==> src/rtl/op_exec_unit_if.sv <==
// Bus between the issue logic and the execute unit: the issue request with its
// operands, and the registered completion/result signals coming back.
interface op_exec_unit_if #(
  parameter int DATA_W = 8,
  parameter int PC_W   = 12
);
  logic              op_en;
  logic [3:0]        opcode;
  logic [PC_W-1:0]   prog_ctr;
  logic [DATA_W-1:0] r0;
  logic [DATA_W-1:0] r1;
  logic [DATA_W-1:0] r2;
  logic              r0_valid;
  logic              r1_valid;
  logic              r2_valid;
  logic [DATA_W-1:0] result;
  logic              carry;
  logic              zero;
  logic              done;
  logic              busy;
  logic              operand_err;

  // Issuer side: drives the request, observes the completion
  modport master (
    output op_en, opcode, prog_ctr, r0, r1, r2, r0_valid, r1_valid, r2_valid,
    input  result, carry, zero, done, busy, operand_err
  );

  // Execute-unit side
  modport slave (
    input  op_en, opcode, prog_ctr, r0, r1, r2, r0_valid, r1_valid, r2_valid,
    output result, carry, zero, done, busy, operand_err
  );
endinterface

==> src/rtl/op_exec_unit.sv <==
// Execute stage: accepts one op per program-counter value, runs single-cycle
// ALU ops in EXEC and MUL/MAC through an iterative shift-add multiplier.
module op_exec_unit #(
  parameter int DATA_W = 8,
  parameter int PC_W   = 12
) (
  input logic           clk,
  input logic           reset,
  op_exec_unit_if.slave bus
);

  localparam int CNT_W = $clog2(DATA_W);

  typedef enum logic [1:0] {IDLE, EXEC, MUL, MAC_ADD} state_t;

  state_t              state_q, state_d;
  logic [PC_W-1:0]     last_pc_q, last_pc_d;
  logic [3:0]          opcode_q, opcode_d;
  logic [DATA_W-1:0]   a_q, a_d, b_q, b_d, c_q, c_d;
  logic [2:0]          vld_q, vld_d;
  logic [2*DATA_W-1:0] prod_q, prod_d;
  logic [2*DATA_W-1:0] mcand_q, mcand_d;
  logic [DATA_W-1:0]   mplier_q, mplier_d;
  logic [CNT_W-1:0]    cnt_q, cnt_d;
  logic [DATA_W-1:0]   result_q, result_d;
  logic                carry_q, carry_d;
  logic                zero_q, zero_d;
  logic                done_q, done_d;
  logic                oerr_q, oerr_d;

  // Operand slots an opcode needs, as {r2, r1, r0}
  function automatic logic [2:0] req_mask(input logic [3:0] op);
    case (op)
      4'd5:        req_mask = 3'b001;
      4'd9, 4'd10: req_mask = 3'b111;
      default:     req_mask = 3'b011;
    endcase
  endfunction

  // Opcode is defined and every operand it needs was valid
  function automatic logic op_ok(input logic [3:0] op, input logic [2:0] vld);
    op_ok = (op <= 4'd10) && ((vld & req_mask(op)) == req_mask(op));
  endfunction

  logic                accept;
  logic [2:0]          vld_in;
  logic [DATA_W:0]     add_sum;
  logic [DATA_W:0]     sub_diff;
  logic [DATA_W+1:0]   add3_sum;
  logic [2*DATA_W-1:0] shl_w, shr_w;
  logic [2*DATA_W-1:0] mul_step;
  logic [2*DATA_W:0]   mac_sum;

  assign vld_in = {bus.r2_valid, bus.r1_valid, bus.r0_valid};
  assign accept = (state_q == IDLE) && bus.op_en && (bus.prog_ctr != last_pc_q);

  // Datapath terms; shifts use a double-width window so the last bit shifted
  // out lands just outside the result byte (and is 0 for a zero shift)
  assign add_sum  = {1'b0, a_q} + {1'b0, b_q};
  assign sub_diff = {1'b0, a_q} - {1'b0, b_q};
  assign add3_sum = {2'b00, a_q} + {2'b00, b_q} + {2'b00, c_q};
  assign shl_w    = {{DATA_W{1'b0}}, a_q} << b_q[2:0];
  assign shr_w    = {a_q, {DATA_W{1'b0}}} >> b_q[2:0];
  assign mul_step = prod_q + (mplier_q[0] ? mcand_q : '0);
  assign mac_sum  = {1'b0, prod_q} + {{(DATA_W+1){1'b0}}, c_q};

  // State register and all datapath/output flops
  always_ff @(posedge clk) begin
    if (reset) begin
      state_q   <= IDLE;
      last_pc_q <= '1;
      opcode_q  <= '0;
      a_q       <= '0;
      b_q       <= '0;
      c_q       <= '0;
      vld_q     <= '0;
      prod_q    <= '0;
      mcand_q   <= '0;
      mplier_q  <= '0;
      cnt_q     <= '0;
      result_q  <= '0;
      carry_q   <= 1'b0;
      zero_q    <= 1'b0;
      done_q    <= 1'b0;
      oerr_q    <= 1'b0;
    end else begin
      state_q   <= state_d;
      last_pc_q <= last_pc_d;
      opcode_q  <= opcode_d;
      a_q       <= a_d;
      b_q       <= b_d;
      c_q       <= c_d;
      vld_q     <= vld_d;
      prod_q    <= prod_d;
      mcand_q   <= mcand_d;
      mplier_q  <= mplier_d;
      cnt_q     <= cnt_d;
      result_q  <= result_d;
      carry_q   <= carry_d;
      zero_q    <= zero_d;
      done_q    <= done_d;
      oerr_q    <= oerr_d;
    end
  end

  // Next-state, operand capture, execution and completion
  always_comb begin
    state_d   = state_q;
    last_pc_d = last_pc_q;
    opcode_d  = opcode_q;
    a_d       = a_q;
    b_d       = b_q;
    c_d       = c_q;
    vld_d     = vld_q;
    prod_d    = prod_q;
    mcand_d   = mcand_q;
    mplier_d  = mplier_q;
    cnt_d     = cnt_q;
    result_d  = result_q;
    carry_d   = carry_q;
    zero_d    = zero_q;
    done_d    = 1'b0;
    oerr_d    = oerr_q;

    case (state_q)
      IDLE: begin
        if (accept) begin
          last_pc_d = bus.prog_ctr;
          opcode_d  = bus.opcode;
          a_d       = bus.r0;
          b_d       = bus.r1;
          c_d       = bus.r2;
          vld_d     = vld_in;
          prod_d    = '0;
          mcand_d   = {{DATA_W{1'b0}}, bus.r0};
          mplier_d  = bus.r1;
          cnt_d     = '0;
          // Rejected MUL/MAC go through EXEC so errors always report at T+1
          if (op_ok(bus.opcode, vld_in) &&
              (bus.opcode == 4'd8 || bus.opcode == 4'd9))
            state_d = MUL;
          else
            state_d = EXEC;
        end
      end

      EXEC: begin
        state_d = IDLE;
        done_d  = 1'b1;
        if (!op_ok(opcode_q, vld_q)) begin
          oerr_d = 1'b1;
        end else begin
          oerr_d  = 1'b0;
          carry_d = 1'b0;
          case (opcode_q)
            4'd0: begin
              result_d = add_sum[DATA_W-1:0];
              carry_d  = add_sum[DATA_W];
            end
            4'd1: begin
              result_d = sub_diff[DATA_W-1:0];
              carry_d  = sub_diff[DATA_W];
            end
            4'd2: result_d = a_q & b_q;
            4'd3: result_d = a_q | b_q;
            4'd4: result_d = a_q ^ b_q;
            4'd5: result_d = ~a_q;
            4'd6: begin
              result_d = shl_w[DATA_W-1:0];
              carry_d  = shl_w[DATA_W];
            end
            4'd7: begin
              result_d = shr_w[2*DATA_W-1:DATA_W];
              carry_d  = shr_w[DATA_W-1];
            end
            default: begin
              result_d = add3_sum[DATA_W-1:0];
              carry_d  = |add3_sum[DATA_W+1:DATA_W];
            end
          endcase
          zero_d = (result_d == '0);
        end
      end

      MUL: begin
        prod_d   = mul_step;
        mcand_d  = mcand_q << 1;
        mplier_d = mplier_q >> 1;
        cnt_d    = cnt_q + CNT_W'(1);
        if (cnt_q == CNT_W'(DATA_W - 1)) begin
          if (opcode_q == 4'd9) begin
            state_d = MAC_ADD;
          end else begin
            state_d  = IDLE;
            done_d   = 1'b1;
            oerr_d   = 1'b0;
            result_d = mul_step[DATA_W-1:0];
            carry_d  = |mul_step[2*DATA_W-1:DATA_W];
            zero_d   = (mul_step[DATA_W-1:0] == '0);
          end
        end
      end

      MAC_ADD: begin
        state_d  = IDLE;
        done_d   = 1'b1;
        oerr_d   = 1'b0;
        result_d = mac_sum[DATA_W-1:0];
        carry_d  = |mac_sum[2*DATA_W:DATA_W];
        zero_d   = (mac_sum[DATA_W-1:0] == '0);
      end

      default: state_d = IDLE;
    endcase
  end

  assign bus.result      = result_q;
  assign bus.carry       = carry_q;
  assign bus.zero        = zero_q;
  assign bus.done        = done_q;
  assign bus.busy        = (state_q != IDLE);
  assign bus.operand_err = oerr_q;

endmodule

==> src/flat_wrapper.sv <==
// flat-port wrapper written by rule: the top's interface ports become plain ports
module op_exec_unit_flat 
#(
  parameter int DATA_W = 8,
  parameter int PC_W   = 12
)
  (clk, reset, bus_op_en, bus_opcode, bus_prog_ctr, bus_r0, bus_r1, bus_r2, bus_r0_valid, bus_r1_valid, bus_r2_valid, bus_result, bus_carry, bus_zero, bus_done, bus_busy, bus_operand_err);
  op_exec_unit_if #(.DATA_W(DATA_W), .PC_W(PC_W)) bus_i ();
  input logic clk;
  input logic reset;
  input wire logic [$bits(bus_i.op_en)-1:0] bus_op_en;
  input wire logic [$bits(bus_i.opcode)-1:0] bus_opcode;
  input wire logic [$bits(bus_i.prog_ctr)-1:0] bus_prog_ctr;
  input wire logic [$bits(bus_i.r0)-1:0] bus_r0;
  input wire logic [$bits(bus_i.r1)-1:0] bus_r1;
  input wire logic [$bits(bus_i.r2)-1:0] bus_r2;
  input wire logic [$bits(bus_i.r0_valid)-1:0] bus_r0_valid;
  input wire logic [$bits(bus_i.r1_valid)-1:0] bus_r1_valid;
  input wire logic [$bits(bus_i.r2_valid)-1:0] bus_r2_valid;
  output wire logic [$bits(bus_i.result)-1:0] bus_result;
  output wire logic [$bits(bus_i.carry)-1:0] bus_carry;
  output wire logic [$bits(bus_i.zero)-1:0] bus_zero;
  output wire logic [$bits(bus_i.done)-1:0] bus_done;
  output wire logic [$bits(bus_i.busy)-1:0] bus_busy;
  output wire logic [$bits(bus_i.operand_err)-1:0] bus_operand_err;
  assign bus_i.op_en = bus_op_en;
  assign bus_i.opcode = bus_opcode;
  assign bus_i.prog_ctr = bus_prog_ctr;
  assign bus_i.r0 = bus_r0;
  assign bus_i.r1 = bus_r1;
  assign bus_i.r2 = bus_r2;
  assign bus_i.r0_valid = bus_r0_valid;
  assign bus_i.r1_valid = bus_r1_valid;
  assign bus_i.r2_valid = bus_r2_valid;
  assign bus_result = bus_i.result;
  assign bus_carry = bus_i.carry;
  assign bus_zero = bus_i.zero;
  assign bus_done = bus_i.done;
  assign bus_busy = bus_i.busy;
  assign bus_operand_err = bus_i.operand_err;
  op_exec_unit #(.DATA_W(DATA_W), .PC_W(PC_W)) u_core (.clk(clk), .reset(reset), .bus(bus_i));
endmodule
==> config.mk <==
export PLATFORM = ihp-sg13g2
export DESIGN_NAME = op_exec_unit_flat
export DESIGN_NICKNAME = d
export VERILOG_FILES = /design/src/rtl/op_exec_unit_if.sv /design/src/rtl/op_exec_unit.sv /design/src/flat_wrapper.sv
export SDC_FILE = /design/constraint.sdc
export NUM_CORES = 1
export LEC_CHECK = 0
export ABC_AREA = 1
export BUFFER_PORTS_ARGS = -buffer_cell sg13g2_buf_2
export CAP_MARGIN = 30
export CELL_PAD_IN_SITES_DETAIL_PLACEMENT = 1
export CELL_PAD_IN_SITES_GLOBAL_PLACEMENT = 1
export CORE_MARGIN = 20
export CORE_UTILIZATION = 40
export CTS_BUF_LIST = sg13g2_buf_4 sg13g2_buf_8
export DETAILED_ROUTE_END_ITERATION = 8
export MAX_ROUTING_LAYER = Metal4
export PLACE_DENSITY_LB_ADDON = 0.2
export RECOVER_POWER = 50
export SLEW_MARGIN = 25
export SYNTH_ARGS = -nofsm -noshare
export SYNTH_HDL_FRONTEND = slang
export SYNTH_SLANG_ARGS = --single-unit
export TNS_END_PERCENT = 10
==> constraint.sdc <==
create_clock -name clk -period 5.6 [get_ports clk]
set_input_delay 0 -clock clk [delete_from_list [all_inputs] [get_ports clk]]
set_output_delay 0 -clock clk [all_outputs]
set_load 0.02 [all_outputs]
=== After elaboration in Yosys (flattened, before gate mapping) ===
Index checks and enable logic that the tools add are counted.

* Output and inout bits: 13
* Logic and storage cells: 125
* Register bits after elaboration: 100
* Bits of input ports: 46

* Shift-type cells: 2
* $lt $le $gt $ge: 2
* Reductions and logical operators: 26
* Add/subtract/negate cells: 7
* Equality and inequality tests: 24
* Bitwise logic cells: 6
* Muxes and demuxes: 42

{| class="wikitable"
|+ Operator list
! operator !! number
|-
| $pmux W16 S2 || 2
|-
| $pmux W8 S8 || 1
|-
| $mux W16 || 3
|-
| $mux W8 || 6
|-
| $logic_not A8 Y1 || 3
|-
| $pmux W8 S3 || 1
|-
| $eq A4 B3 Y1 const B || 5
|-
| $eq A4 B4 Y1 const B || 5
|-
| $add A8 B8 Y9 || 2
|-
| $pmux W3 S2 || 3
|-
| $add A16 B8 Y17 || 1
|-
| $add A16 B16 Y16 || 1
|-
| $pmux W8 S2 || 1
|-
| $shr A16 B3 Y16 || 1
|-
| $mux W3 || 4
|-
| $ne A12 B12 Y1 || 1
|-
| $mux W1 || 11
|-
| $add A10 B8 Y10 || 1
|-
| $pmux W1 S3 || 3
|-
| $reduce_or A9 Y1 || 1
|-
| $shl A8 B3 Y9 || 1
|-
| $sub A8 B8 Y9 || 1
|-
| $and A8 B8 Y8 || 1
|-
| $eq A4 B2 Y1 const B || 2
|-
| other kinds (29) || 48
|}

=== Depth between registers and ports, before layout ===
Gate-level depths: netlist of the first run.

* Word-level depth: 12
* Mapped depth: 25
* Gate-level depth less buffers: 24

=== Worst setup path before layout of the first run ===
OpenSTA, ideal clock, no wires.

* Path type: reg-to-reg
* Start point: register u_core.b_q[0]
* End point: register u_core.zero_q (netlist: u_core.bus.zero)
* Buffers on the path: 1
* Setup time: 0.122 ns
* Slack: 3.830 ns
* Arrival time: 1.648 ns
* Cell stages (with the launch flop): 19
* Data required time: 5.478 ns
* Clock period less this slack: 1.770 ns
* Cells stage by stage: dfrbpq_1 -> buf_16 -> nand2_2 -> o21ai_1 -> xnor2_1 -> nor2_2 -> o21ai_1 -> nand2_1 -> nand2_2 -> nand2_2 -> nand2_2 -> nand2_2 -> nand2_2 -> a21oi_2 -> o21ai_1 -> nand4_1 -> nor4_2 -> nand2b_1 -> a21oi_2

* Word-level cells in the longest chain between the ends: 8
* Elaborated cells between the ends (all ways): 15
* Classes of those cells: add/sub (4); shift (2); mux (5); bitwise (3); reduce/logical (1)

{| class="wikitable"
|+ RTL lines
! item !! RTL line !! source
|-
| start: declaration || op_exec_unit.sv:19 || <nowiki>logic [DATA_W-1:0] a_q, a_d, b_q, b_d, c_q, c_d;</nowiki>
|-
| start signal: assignment || op_exec_unit.sv:74 || <nowiki>b_q <= '0;</nowiki>
|-
| start signal: assignment || op_exec_unit.sv:91 || <nowiki>b_q <= b_d;</nowiki>
|-
| $add A8 B8 Y9 || op_exec_unit.sv:59, op_exec_unit.sv:61 ||
|-
| $add A10 B8 Y10 || op_exec_unit.sv:61 || <nowiki>assign add3_sum = {2'b00, a_q} + {2'b00, b_q} + {2'b00, c_q};</nowiki>
|-
| $pmux W8 S8 (*) || op_exec_unit.sv:155 || <nowiki>case (opcode_q)</nowiki>
|-
| $mux W8 (*) || op_exec_unit.sv:150 || <nowiki>if (!op_ok(opcode_q, vld_q)) begin</nowiki>
|-
| $mux W8 (*) || op_exec_unit.sv:125 || <nowiki>case (state_q)</nowiki>
|-
| $logic_not A8 Y1 (*) || op_exec_unit.sv:181 || <nowiki>zero_d = (result_d == '0);</nowiki>
|-
| $mux W1 (*) || op_exec_unit.sv:150 ||
|-
| $pmux W1 S3 (*) || op_exec_unit.sv:125 ||
|-
| end signal: assignment || op_exec_unit.sv:100 || <nowiki>zero_q <= zero_d;</nowiki>
|-
| end: declaration || op_exec_unit.sv:27 || <nowiki>logic zero_q, zero_d;</nowiki>
|}

Mark *: on every way between the ends. The rest lies on a longest branch, timed or not. The select of a mux whose other input is x is not followed.
A chain may end at the register's enable or synchronous reset.

=== Worst setup path in the final report of the first run ===
* Start point: register u_core.b_q[0]
* End point: register u_core.carry_q (netlist: u_core.bus.carry)

* Word-level cells in the longest chain between the ends: 6
* Elaborated cells between the ends (all ways): 10
* Classes of those cells: add/sub (4); shift (2); mux (3); reduce/logical (1)

{| class="wikitable"
|+ RTL lines
! item !! RTL line !! source
|-
| $add A8 B8 Y9 || op_exec_unit.sv:59, op_exec_unit.sv:61 ||
|-
| $add A10 B8 Y10 || op_exec_unit.sv:61 ||
|-
| $reduce_or A2 Y1 || op_exec_unit.sv:178 || <nowiki>carry_d = |add3_sum[DATA_W+1:DATA_W];</nowiki>
|-
| $pmux W1 S5 (*) || op_exec_unit.sv:155 ||
|-
| $mux W1 (*) || op_exec_unit.sv:150 ||
|-
| $pmux W1 S3 (*) || op_exec_unit.sv:125 ||
|-
| end signal: assignment || op_exec_unit.sv:99 || <nowiki>carry_q <= carry_d;</nowiki>
|-
| end: declaration || op_exec_unit.sv:26 || <nowiki>logic carry_q, carry_d;</nowiki>
|}

Marked as above.

==> results of run 1 <==
layer usage:
metal / vias to the layer above / global-route usage
Metal1: 3945 / -
Metal2: 3401 / 0.241
Metal3: 126 / 0.136
Metal4: 0 / 0.000542
Metal5: - / -
how the worst max path moves through the flow:
stage / slack, ns / from / endpoint
final: 3.27 / u_core.b_q[0]$_SDFFE_PP0P_ / u_core.bus.carry$_SDFFE_PP0P_
after global routing: 3.02 / u_core.b_q[0]$_SDFFE_PP0P_ / u_core.bus.carry$_SDFFE_PP0P_
after CTS: 3.27 / u_core.b_q[0]$_SDFFE_PP0P_ / u_core.bus.carry$_SDFFE_PP0P_
after detailed placement: 3.28 / u_core.b_q[0]$_SDFFE_PP0P_ / u_core.bus.carry$_SDFFE_PP0P_
after global placement: 3.36 / u_core.b_q[0]$_SDFFE_PP0P_ / u_core.bus.carry$_SDFFE_PP0P_
after floorplan: 3.83 / u_core.b_q[0]$_SDFFE_PP0P_ / u_core.bus.zero$_SDFFE_PP0P_
cell type report:
cell class                 count  share of cell area
clock buffer                  17              0.0259
clock inverter                12             0.00422
inverter                     137              0.0491
multi-input combinational    773               0.454
sequential                   100               0.316
tie                          100              0.0468
timing repair buffer         157               0.104
logic make-up (layout without fill, tap and decap cells):
| logic type | count (synthesis) | count (layout) | share of synthesized area |
|---|---|---|---|
| AND/OR/NAND/NOR | 445 | 445 | 0.283 |
| AO/OA/AOI/OAI | 292 | 292 | 0.210 |
| buffers and inverters | 190 | 323 | 0.0964 |
| flip-flops | 100 | 100 | 0.371 |
| XOR/XNOR | 36 | 36 | 0.0395 |
| other | 1 | 100 | 0.000549 |
per-stage QoR:
| step | setup slack, ns | instance area, µm² | power, µW | utilization |
|---|---|---|---|---|
| after global placement | 3.36 | 14400 | 1330 | 0.445 |
| after CTS | 3.27 | 15500 | 1780 | 0.482 |
| after global routing | 3.02 | 15500 | 1850 | 0.481 |
| after floorplan | 3.83 | 13900 | 1250 | - |
| after detailed placement | 3.28 | 14400 | 1340 | 0.445 |
| final | 3.27 | 15500 | 1770 | 0.481 |
worst min-delay path: cells and delay by family:
kind | cells | cell delay, ns
buffers and inverters | 1 | 0.06
AOI/OAI and AO/OA | 2 | 0.15
registers in the layout, summed over array words and instances, names as in the netlist, 4 cells and up:
| register | flops |
|---|---|
| u_core.mcand_q | 16 |
| u_core.prod_q | 16 |
| u_core.last_pc_q | 12 |
| u_core.a_q | 8 |
| u_core.b_q | 8 |
| u_core.bus.result | 8 |
| u_core.c_q | 8 |
| u_core.mplier_q | 8 |
| u_core.opcode_q | 4 |
where the power goes:
part,total (µW),switching [µW],internal (µW)
combinational,305,195,110
clock,421,193,228
sequential,1040,32.7,1010
cell usage after synthesis, types with 21 or more instances:
library cell    n
nand2_1       157
a21oi_1       148
inv_1         130
o21ai_1       107
dfrbpq_1      100
nor2_1         95
nand3_1        66
buf_1          38
nand2_2        37
nand2b_1       25
xor2_1         22
a22oi_1        21
==> reports/results.ini, run 1 <==
[outcome]
status = complete, but fails checks
violations = fanout limit

[timing]
drv_fanout = 1
setup_viol = 0
finalSetupTns_ns = 0
fin_hold_ws_ns = 0.0386
clock.fmax_mhz = 429
post-route-period-util = 0.416
finalMaxSlewViolations = 0
max_slew_margin = 0.850
rsz0062_at_grt = false
skew_ns = 0.00791
worstMarginPinSlew_ns = 0.377
hold_viol = 0
min_period_ns = 2.33

[cts]
cts.sinks = 100
cts_setup_buffers = 0
root_buffer = buf_8
ctsResizeCount = 0
clk_latency_ns = 0.24
cts_tree = done
cts_buffers = 17
cts_max_level = 4
clockBufferDepth = 2
ctsHoldBuffers = 43
cts.reportedPaths.clkPinSlew_ns = 0.03

[detailed_routing]
route.detailed.drc = 0
highest_layer = Metal4
metal2_length_um = 18400
drt-total-wl_um = 33100
vias_per_cell = 5.77
metal4WireLength_um = 1010
detail-route-antenna-nets = 0
dr_total_vias = 7472
dr.first_iter.drc_count = 315
drtPass1Iterations = 4
wl_metal3_um = 13700
routedWlPerCell_um = 25.5

[global_route]
grt_pass1_vias = 7844
grt_pass1_wl_um = 51800
antenna_found_initial = 0
grt_max_degree = 17
grt_use_total = 0.127
grt_overflow = 0

[worst_setup_path]
critPathTopFamily = simple AND/OR/NAND/NOR gates
cp.required_ns = 5.72
worstSetupPathType = flop to flop
endpoint_kind = flop
regToRegSetupSlack_ns = 3.27
worstPathArrival_ns = 2.44
crit-reg2reg-launch = u_core.b_q[0]$_SDFFE_PP0P_
reg2reg_to = u_core.bus.carry$_SDFFE_PP0P_
max_stage_delay_ns = 0.22
worst_path_max_delay_cell = dfrbpq_1
path_buf_inv = 2
path_depth = 24
cp_max_fo = 6
crit_path_cell_trace = buf_1, nand2_2, o21ai_1, nand2_2, nand2_2, nand2_2, nand3_1, nand3_1, nand2_1, nand2_1, nand2_2, inv_2, nand2_1, nand2_2, nand2_2, nand3_1, nand2_1, nand2_1, nand2_1, nand2_1, nor2_1, nand3_1, nor2b_2, a21oi_2
reg2reg_depth = 24
start_kind = flop

[die]
die_h_um = 222
die_w_um = 222
rows = 47
taps = 0
core_area_um2 = 32200
boundaryPins = 59
start_util = 0.410
die_area_um2 = 49200

[place]
dp_hpwl_um = 26900
port-buffer-count = 58
dpl.cell_count = 1224
gp_congestion = 0.650

[hold_path]
hold_end = u_core.c_q[0]$_SDFFE_PP0P_
min-delay-start = bus_r2[0]
min_delay_path_depth = 3
holdCritPathClass = input port to flop

[logic_synthesis]
yosysTopAreaCell = dfrbpq_1
ys.flop_type = dfrbpq_1
synthCells = 1064
ys_seq_elements = 100
synth_area_um2 = 13200
ys_seq_area_frac = 0.371
avgSynthCellArea_um2 = 12.4
synth_top_area_frac = 0.371
synth.area.top_cells = dfrbpq_1 (37%), a21oi_1 (10%), nand2_1 (8.6%), o21ai_1 (7.3%), inv_1 (5.4%)
yosys.cell_types.count = 35
yosysWarnings = 1

[layout]
mostFrequentLayoutCells = nand2_1 (158), a21oi_1 (148), inv_1 (143)
fin_cells = 1296
area_growth_pct = 17.2
fin_nets = 1332
fillCellCount = 2446
multi_input_area_um2 = 7030
regArea_um2 = 4900
drive_gt1_frac = 0.0910
n_antenna_cell = 0
layout_commonest_cell = nand2_1

[power_and_ir_drop]
vdd_ir_drop_max_v = 0.00331
power.density_nw_per_um2 = 114
power.static_leakage_uw = 0.981

[flow_run]
drv_cap = 0

(Power assumes the default switching activity.)
==> inputs of run 2 (changes only) <==
Clock period 5.6 ns to 2.2 ns, I/O delays scaled along.
==> run 2 against run 1 <==
The flow still finishes with violations (fanout limit). Core utilization is 0.77 points higher. Final area is 1.6% higher. Clock-buffer cell count stayed put. Critical endpoint is now u_core.last_pc_q[2]$_SDFFE_PP1P_. Largest cell class unchanged.
==> reports/results.ini, run 2 (synthesis results as in run 1) <==
[die]
start_util = 0.410  ; unchanged
core_area_um2 = 32200  ; unchanged
die_area_um2 = 49200  ; unchanged
rows = 47  ; unchanged
die_h_um = 222  ; unchanged
taps = 0  ; unchanged
die_w_um = 222  ; unchanged
boundaryPins = 59  ; unchanged

[layout]
area_growth_pct = 19.1
drive_gt1_frac = 0.109  ; +0.0179
fillCellCount = 2438  ; -0.33%
fin_nets = 1358  ; +2.0%
layout_commonest_cell = nand2_1
n_antenna_cell = 0  ; unchanged
final_util = 0.488  ; +0.00771
reg_top3 = u_core.mcand_q (16), u_core.prod_q (16), u_core.last_pc_q (12)
mostFrequentLayoutCells = nand2_1 (154), a21oi_1 (146), inv_1 (142)

[worst_setup_path]
crit_path_cell_trace = dlygate4sd3_1, buf_2, xnor2_1, nand3_1, nor3_2, nand3_1, nand2_2, nor2_1, buf_2, buf_2, buf_1, buf_1, a21oi_1, dlygate4sd3_1, o21ai_1
regToRegSetupSlack_ns = 0.18  ; -3.09 ns
reg2reg_depth = 13  ; -46%
reg2reg_to = u_core.last_pc_q[2]$_SDFFE_PP1P_
worstPathArrival_ns = 2.14  ; -0.30 ns
worstSetupPathType = input port to flop
critPathTopFamily = buffers and inverters
cp_max_fo = 8  ; +2
crit-reg2reg-launch = u_core.last_pc_q[3]$_SDFFE_PP1P_
endpoint_kind = flop
path_depth = 15  ; -38%
worst_path_max_delay_cell = dlygate4sd3_1
path_buf_inv = 7  ; +5
startpoint = bus_prog_ctr[3]
start_kind = input port
cp.required_ns = 2.31  ; -3.41 ns
cpMostUsedCell = buf_2
max_stage_delay_ns = 0.39  ; +0.17 ns

[cts]
clockBufferDepth = 2  ; unchanged
root_buffer = buf_8
cts_buffers = 17  ; unchanged
clk_latency_ns = 0.24  ; about the same
cts_tree = done
cts.sinks = 100  ; unchanged
cts.reportedPaths.clkPinSlew_ns = 0.03  ; about the same
cts_max_level = 4  ; unchanged

[place]
dp_hpwl_um = 27700  ; +2.8%
port-buffer-count = 58  ; unchanged
gp_congestion = 0.635  ; -2.4%
place_ws_ns = 0.120  ; -3.16 ns

[hold_path]
min-delay-start = bus_opcode[1]
min_delay_path_depth = 3  ; unchanged
holdCritPathClass = input port to flop
hold_end = u_core.opcode_q[1]$_SDFFE_PP0P_

[timing]
post-route-period-util = 0.925
worstMarginPinSlew_ns = 0.319  ; -0.0585 ns
finalMaxSlewViolations = 0  ; unchanged
min_period_ns = 2.04
max_slew_margin = 0.873  ; +0.0233
clock.fmax_mhz = 491
skew_ns = 0.00710  ; -0.000808 ns
setup_viol = 0  ; unchanged
hold_viol = 0  ; unchanged
drv_fanout = 1  ; unchanged
setup_ws_ns = 0.165  ; -3.11 ns

[global_route]
grt_pass1_wl_um = 52700  ; +1.7%
antenna_found_initial = 0  ; unchanged
grt_overflow = 0  ; unchanged
grt_use_total = 0.129  ; +0.00242
grt_pass1_vias = 7968  ; +1.6%
grt_max_degree = 17  ; unchanged

[detailed_routing]
routedWlPerCell_um = 25.7  ; +0.73%
vias_per_cell = 5.74  ; -0.39%
wl_metal3_um = 14100  ; +3.3%
drtPass1Iterations = 4  ; unchanged
dr.first_iter.drc_count = 410  ; +30%
drt-total-wl_um = 34000  ; +2.8%
route.detailed.drc = 0  ; unchanged
metal2_length_um = 19000  ; +3.4%
metal4WireLength_um = 840  ; -17%
dr_total_vias = 7592  ; +1.6%
detail-route-antenna-nets = 0  ; unchanged

[outcome]
status = complete, but fails checks
violations = fanout limit

[flow_run]
drv_cap = 0  ; unchanged

[power_and_ir_drop]
total_power_uw = 4540  ; +160%
power.static_leakage_uw = 0.965  ; -1.6%
power.density_nw_per_um2 = 288  ; +150%
vdd_ir_drop_max_v = 0.0161  ; +390%

## run 2: metrics by stage
step                      instance area, µm²  hold WS (ns)  cells  TNS (ns)
after floorplan                        13900        0.0995   1163         0
after global placement                 14500         0.195   1247         0
after detailed placement               14500         0.195   1247         0
after CTS                              15600      0.000392   1315         0
after global routing                   15700       0.00475   1322  -0.00141
final                                  15700       0.00983   1322         0
## run 2: how the worst max path moves through the flow
stage | slack (ns) | to
2_1_floorplan | 0.43 | u_core.bus.zero$_SDFFE_PP0P_
3_3_place_gp | 0.16 | u_core.bus.zero$_SDFFE_PP0P_
3_5_place_dp | 0.12 | u_core.bus.carry$_SDFFE_PP0P_
4_1_cts | 0.06 | u_core.last_pc_q[2]$_SDFFE_PP1P_
5_1_grt | -0.001 | u_core.bus.carry$_SDFFE_PP0P_
6_report | 0.16 | u_core.last_pc_q[2]$_SDFFE_PP1P_
## run 2: power breakdown
part | total [µW] | switching [µW] | internal, µW
Sequential | 2660 | 78.1 | 2580
Clock | 1070 | 486 | 580
Combinational | 818 | 518 | 299
## run 2: what timing repair did
item | in CTS | in global routing
endpoints found under the hold margin | 39 | 1
hold buffers | 39 | 1
setup buffers | 0 | 6
setup endpoints to repair | 0 | 9
gates resized for setup | 0 | 22
## run 2: cell type report
type                            count  area (µm²)  share of cell area
Clock buffer                       17         401              0.0255
Tie cell                          100         726              0.0461
Inverter                          137         766              0.0486
Multi-Input combinational cell    773        7090               0.450
Clock inverter                     12        65.3             0.00415
Timing Repair Buffer              183        1780               0.113
Sequential cell                   100        4910               0.312
## run 2: worst reg2reg max path: cells and delay by family (launching register included)
| kind | cells | stage delay, ns |
|---|---|---|
| compound gates | 2 | 0.12 |
| xor+xnor | 1 | 0.11 |
| simple gates | 5 | 0.55 |
| buf+inv | 5 | 0.95 |
| flops | 1 | 0.19 |
## run 2: metal layers
| layer | vias up | part of all wire | global-route usage |
|---|---|---|---|
| Metal1 | 3994 | - | - |
| Metal2 | 3462 | 0.56 | 0.240 |
| Metal3 | 136 | 0.42 | 0.142 |
| Metal4 | 0 | 0.025 | 0.00217 |
| Metal5 | - | 0 | - |
==> inputs of run 3 (changes only) <==
Settings changed: ABC_CLOCK_PERIOD_IN_PS from default to 2200, CELL_PAD_IN_SITES_GLOBAL_PLACEMENT 1 to 2, CORE_UTILIZATION 40 to 39, GPL_TIMING_DRIVEN from default to 0.
==> run 3 against run 2 <==
Non-clock buffer count is 36 higher. Clock power about the same. Sequential share of layout area fell by 0.96 points. The flow still finishes with violations (fanout limit). Critical endpoint is now u_core.bus.zero$_SDFFE_PP0P_. Highest routed layer unchanged. Critical path depth increased by 1.
==> reports/results.ini, run 3 (synthesis results as in run 1) <==
[outcome]
status = complete, but fails checks
violations = fanout limit

[place]
port-buffer-count = 57  ; -1.7%
dp_hpwl_um = 30700  ; +11%
dpl.cell_count = 1264  ; +1.4%
gp_congestion = 0.636  ; +0.20%

[timing]
max_slew_margin = 0.852  ; -0.0212
drv_fanout = 1  ; unchanged
fin_hold_ws_ns = 0.0150  ; +0.00519 ns
finalSetupTns_ns = 0  ; unchanged
finalMaxSlewViolations = 0  ; unchanged
worstMarginPinSlew_ns = 0.372  ; +0.0532 ns
rsz0062_at_grt = true
skew_ns = 0.00554  ; -0.00156 ns
min_period_ns = 2.16  ; +0.127 ns
clock.fmax_mhz = 462  ; -5.9%
setup_viol = 0  ; unchanged
post-route-period-util = 0.983  ; +0.0578
hold_viol = 0  ; unchanged

[layout]
area_growth_pct = 22.7
reg_top3 = u_core.mcand_q (16), u_core.prod_q (16), u_core.last_pc_q (12)
drive_gt1_frac = 0.123  ; +0.0140
layout_commonest_cell = nand2_1
fin_cells = 1358  ; +2.7%
fin_nets = 1394  ; +2.7%
n_antenna_cell = 0  ; unchanged
mostFrequentLayoutCells = nand2_1 (150), a21oi_1 (145), inv_1 (140)

[detailed_routing]
detail-route-antenna-nets = 0  ; unchanged
dr_total_vias = 7821  ; +3.0%
drt-total-wl_um = 37500  ; +10%
drtPass1Iterations = 4  ; unchanged
vias_per_cell = 5.76  ; +0.29%
route.detailed.drc = 0  ; unchanged
routedWlPerCell_um = 27.6  ; +7.6%
dr.first_iter.drc_count = 397  ; -3.2%

[cts]
cts.sinks = 100  ; unchanged
cts_max_level = 4  ; unchanged
clockBufferDepth = 2  ; unchanged
cts.reportedPaths.clkPinSlew_ns = 0.04  ; about the same
root_buffer = buf_8
cts_tree = done
clk_latency_ns = 0.24  ; about the same
cts_buffers = 17  ; unchanged

[die]
taps = 0  ; unchanged
die_area_um2 = 50200  ; +2.1%
die_w_um = 224  ; +1.0%
start_util = 0.405  ; -0.00535
die_h_um = 224  ; +1.0%
core_area_um2 = 32700  ; +1.3%
boundaryPins = 59  ; unchanged
rows = 47  ; unchanged

[worst_setup_path]
path_buf_inv = 5  ; -2
crit_path_cell_trace = buf_1, inv_1, nor2_1, inv_1, nor2_1, inv_1, nor2_1, buf_1, o21ai_1, nand4_1, a221oi_1, nand2b_1, or4_1, nor4_2, nand2b_1, a21oi_2
max_stage_delay_ns = 0.24  ; -0.15 ns
worstPathArrival_ns = 2.28  ; +0.14 ns
cp.required_ns = 2.32  ; about the same
endpoint_kind = flop
critPathTopFamily = simple AND/OR/NAND/NOR gates
worstSetupPathType = flop to flop
start_kind = flop
cp_max_fo = 8  ; unchanged
worst_path_max_delay_cell = or4_1

[global_route]
grt_max_degree = 17  ; unchanged
top_usage_layer = Metal2
grt_pass1_vias = 8261  ; +3.7%
grt_use_total = 0.136  ; +0.00713
antenna_found_initial = 0  ; unchanged
grt_use_metal3 = 0.156  ; +0.0139
grt_use_metal2 = 0.244  ; +0.00435
grt_overflow = 0  ; unchanged
metal4_usage = 0.00321  ; +0.00105
grt_pass1_wl_um = 56800  ; +7.8%

[power_and_ir_drop]
combPwrFrac = 0.200  ; +0.020
power.static_leakage_uw = 0.967  ; +0.18%
seqPwrFrac = 0.567  ; -0.018
switching_share = 0.245  ; +0.00662
power.density_nw_per_um2 = 286  ; -0.76%
vdd_ir_drop_max_v = 0.00673  ; -58%
switchingPower_uw = 1140  ; +5.0%
p_clk_frac = 0.233  ; -0.002
p_int_uw = 3500  ; +1.3%

[hold_path]
holdCritPathClass = input port to flop

[flow_run]
drv_cap = 0  ; unchanged

## run 3: cell types whose count changed in the layout (fill, tap and decap cells not counted), moves of 5 or more
cell and delta:
buf_1 +18, buf_2 +8, nor2_1 -6, nor2_2 +6
dfrbpq_1 +5, dfrbpq_2 -5
## run 3: worst register-to-register path: stages, from the launching register on
cell and delay [ns]:
dfrbpq_1 0.17, buf_1 0.13, inv_1 0.12, nor2_1 0.06
inv_1 0.06, nor2_1 0.06, inv_1 0.05, nor2_1 0.06
buf_1 0.17, o21ai_1 0.21, nand4_1 0.14, a221oi_1 0.12
nand2b_1 0.16, or4_1 0.24, nor4_2 0.13, nand2b_1 0.11
a21oi_2 0.07
## run 3: routing by layer
layer,vias up,wire [µm],share of wire
Metal4,0,885,0.024
Metal2,3633,20300,0.54
Metal3,114,16300,0.44
Metal5,-,0,0
Metal1,4074,-,-
## run 3: power groups by stage
| stage | Clock [µW] | Sequential, µW | Combinational [µW] |
|---|---|---|---|
| 6_report | 1080 | 2630 | 928 |
| 5_1_grt | 1170 | 2640 | 1030 |
| 4_1_cts | 1090 | 2630 | 888 |
| 3_5_place_dp | 0 | 2650 | 819 |
| 3_3_place_gp | 0 | 2650 | 780 |
| 2_1_floorplan | 0 | 2640 | 546 |
## run 3: through the flow
stage | setup WS [ns] | area [µm²] | utilization | total power, µW
floorplan | 0.430 | 13900 | - | 3180
global placement | -0.0000557 | 14500 | 0.442 | 3430
detailed placement | -0.337 | 14800 | 0.452 | 3470
CTS | 0.00162 | 16000 | 0.490 | 4610
global route | -0.0954 | 16200 | 0.496 | 4830
finish | 0.0375 | 16200 | 0.496 | 4640
## run 3: final timing paths
path / from / end / slack [ns] / cells after the start
worst max-delay path: u_core.opcode_q[2]$_SDFFE_PP0P_ / u_core.bus.zero$_SDFFE_PP0P_ / 0.04 / 16
worst min-delay path: bus_opcode[3] / u_core.opcode_q[3]$_SDFFE_PP0P_ / 0.02 / 3
worst max register to register: u_core.opcode_q[2]$_SDFFE_PP0P_ / u_core.bus.zero$_SDFFE_PP0P_ / 0.04 / 16
worst min register to register: u_core.cnt_q[1]$_SDFFE_PP0P_ / u_core.cnt_q[1]$_SDFFE_PP0P_ / 0.30 / 2
## run 3: layout make-up
| type | instances | area, µm² |
|---|---|---|
| tie cells | 100 | 726 |
| fillers | 2469 | 16400 |
| flip-flops and latches | 100 | 4900 |
| clock inverters | 12 | 65.3 |
| inverters | 137 | 766 |
| multi-input cells | 773 | 7120 |
| plain buffers | 53 | 512 |
| repair buffers | 166 | 1720 |
| clock buffers | 17 | 401 |
## run 3: repair_timing
| action | CTS | global route |
|---|---|---|
| pin swaps | 3 | 14 |
| hold endpoints to repair | 42 | 1 |
| setup buffers | 7 | 17 |
| gates resized for setup | 14 | 23 |
| hold buffers | 40 | 1 |
| endpoints found under the setup margin | 10 | 10 |
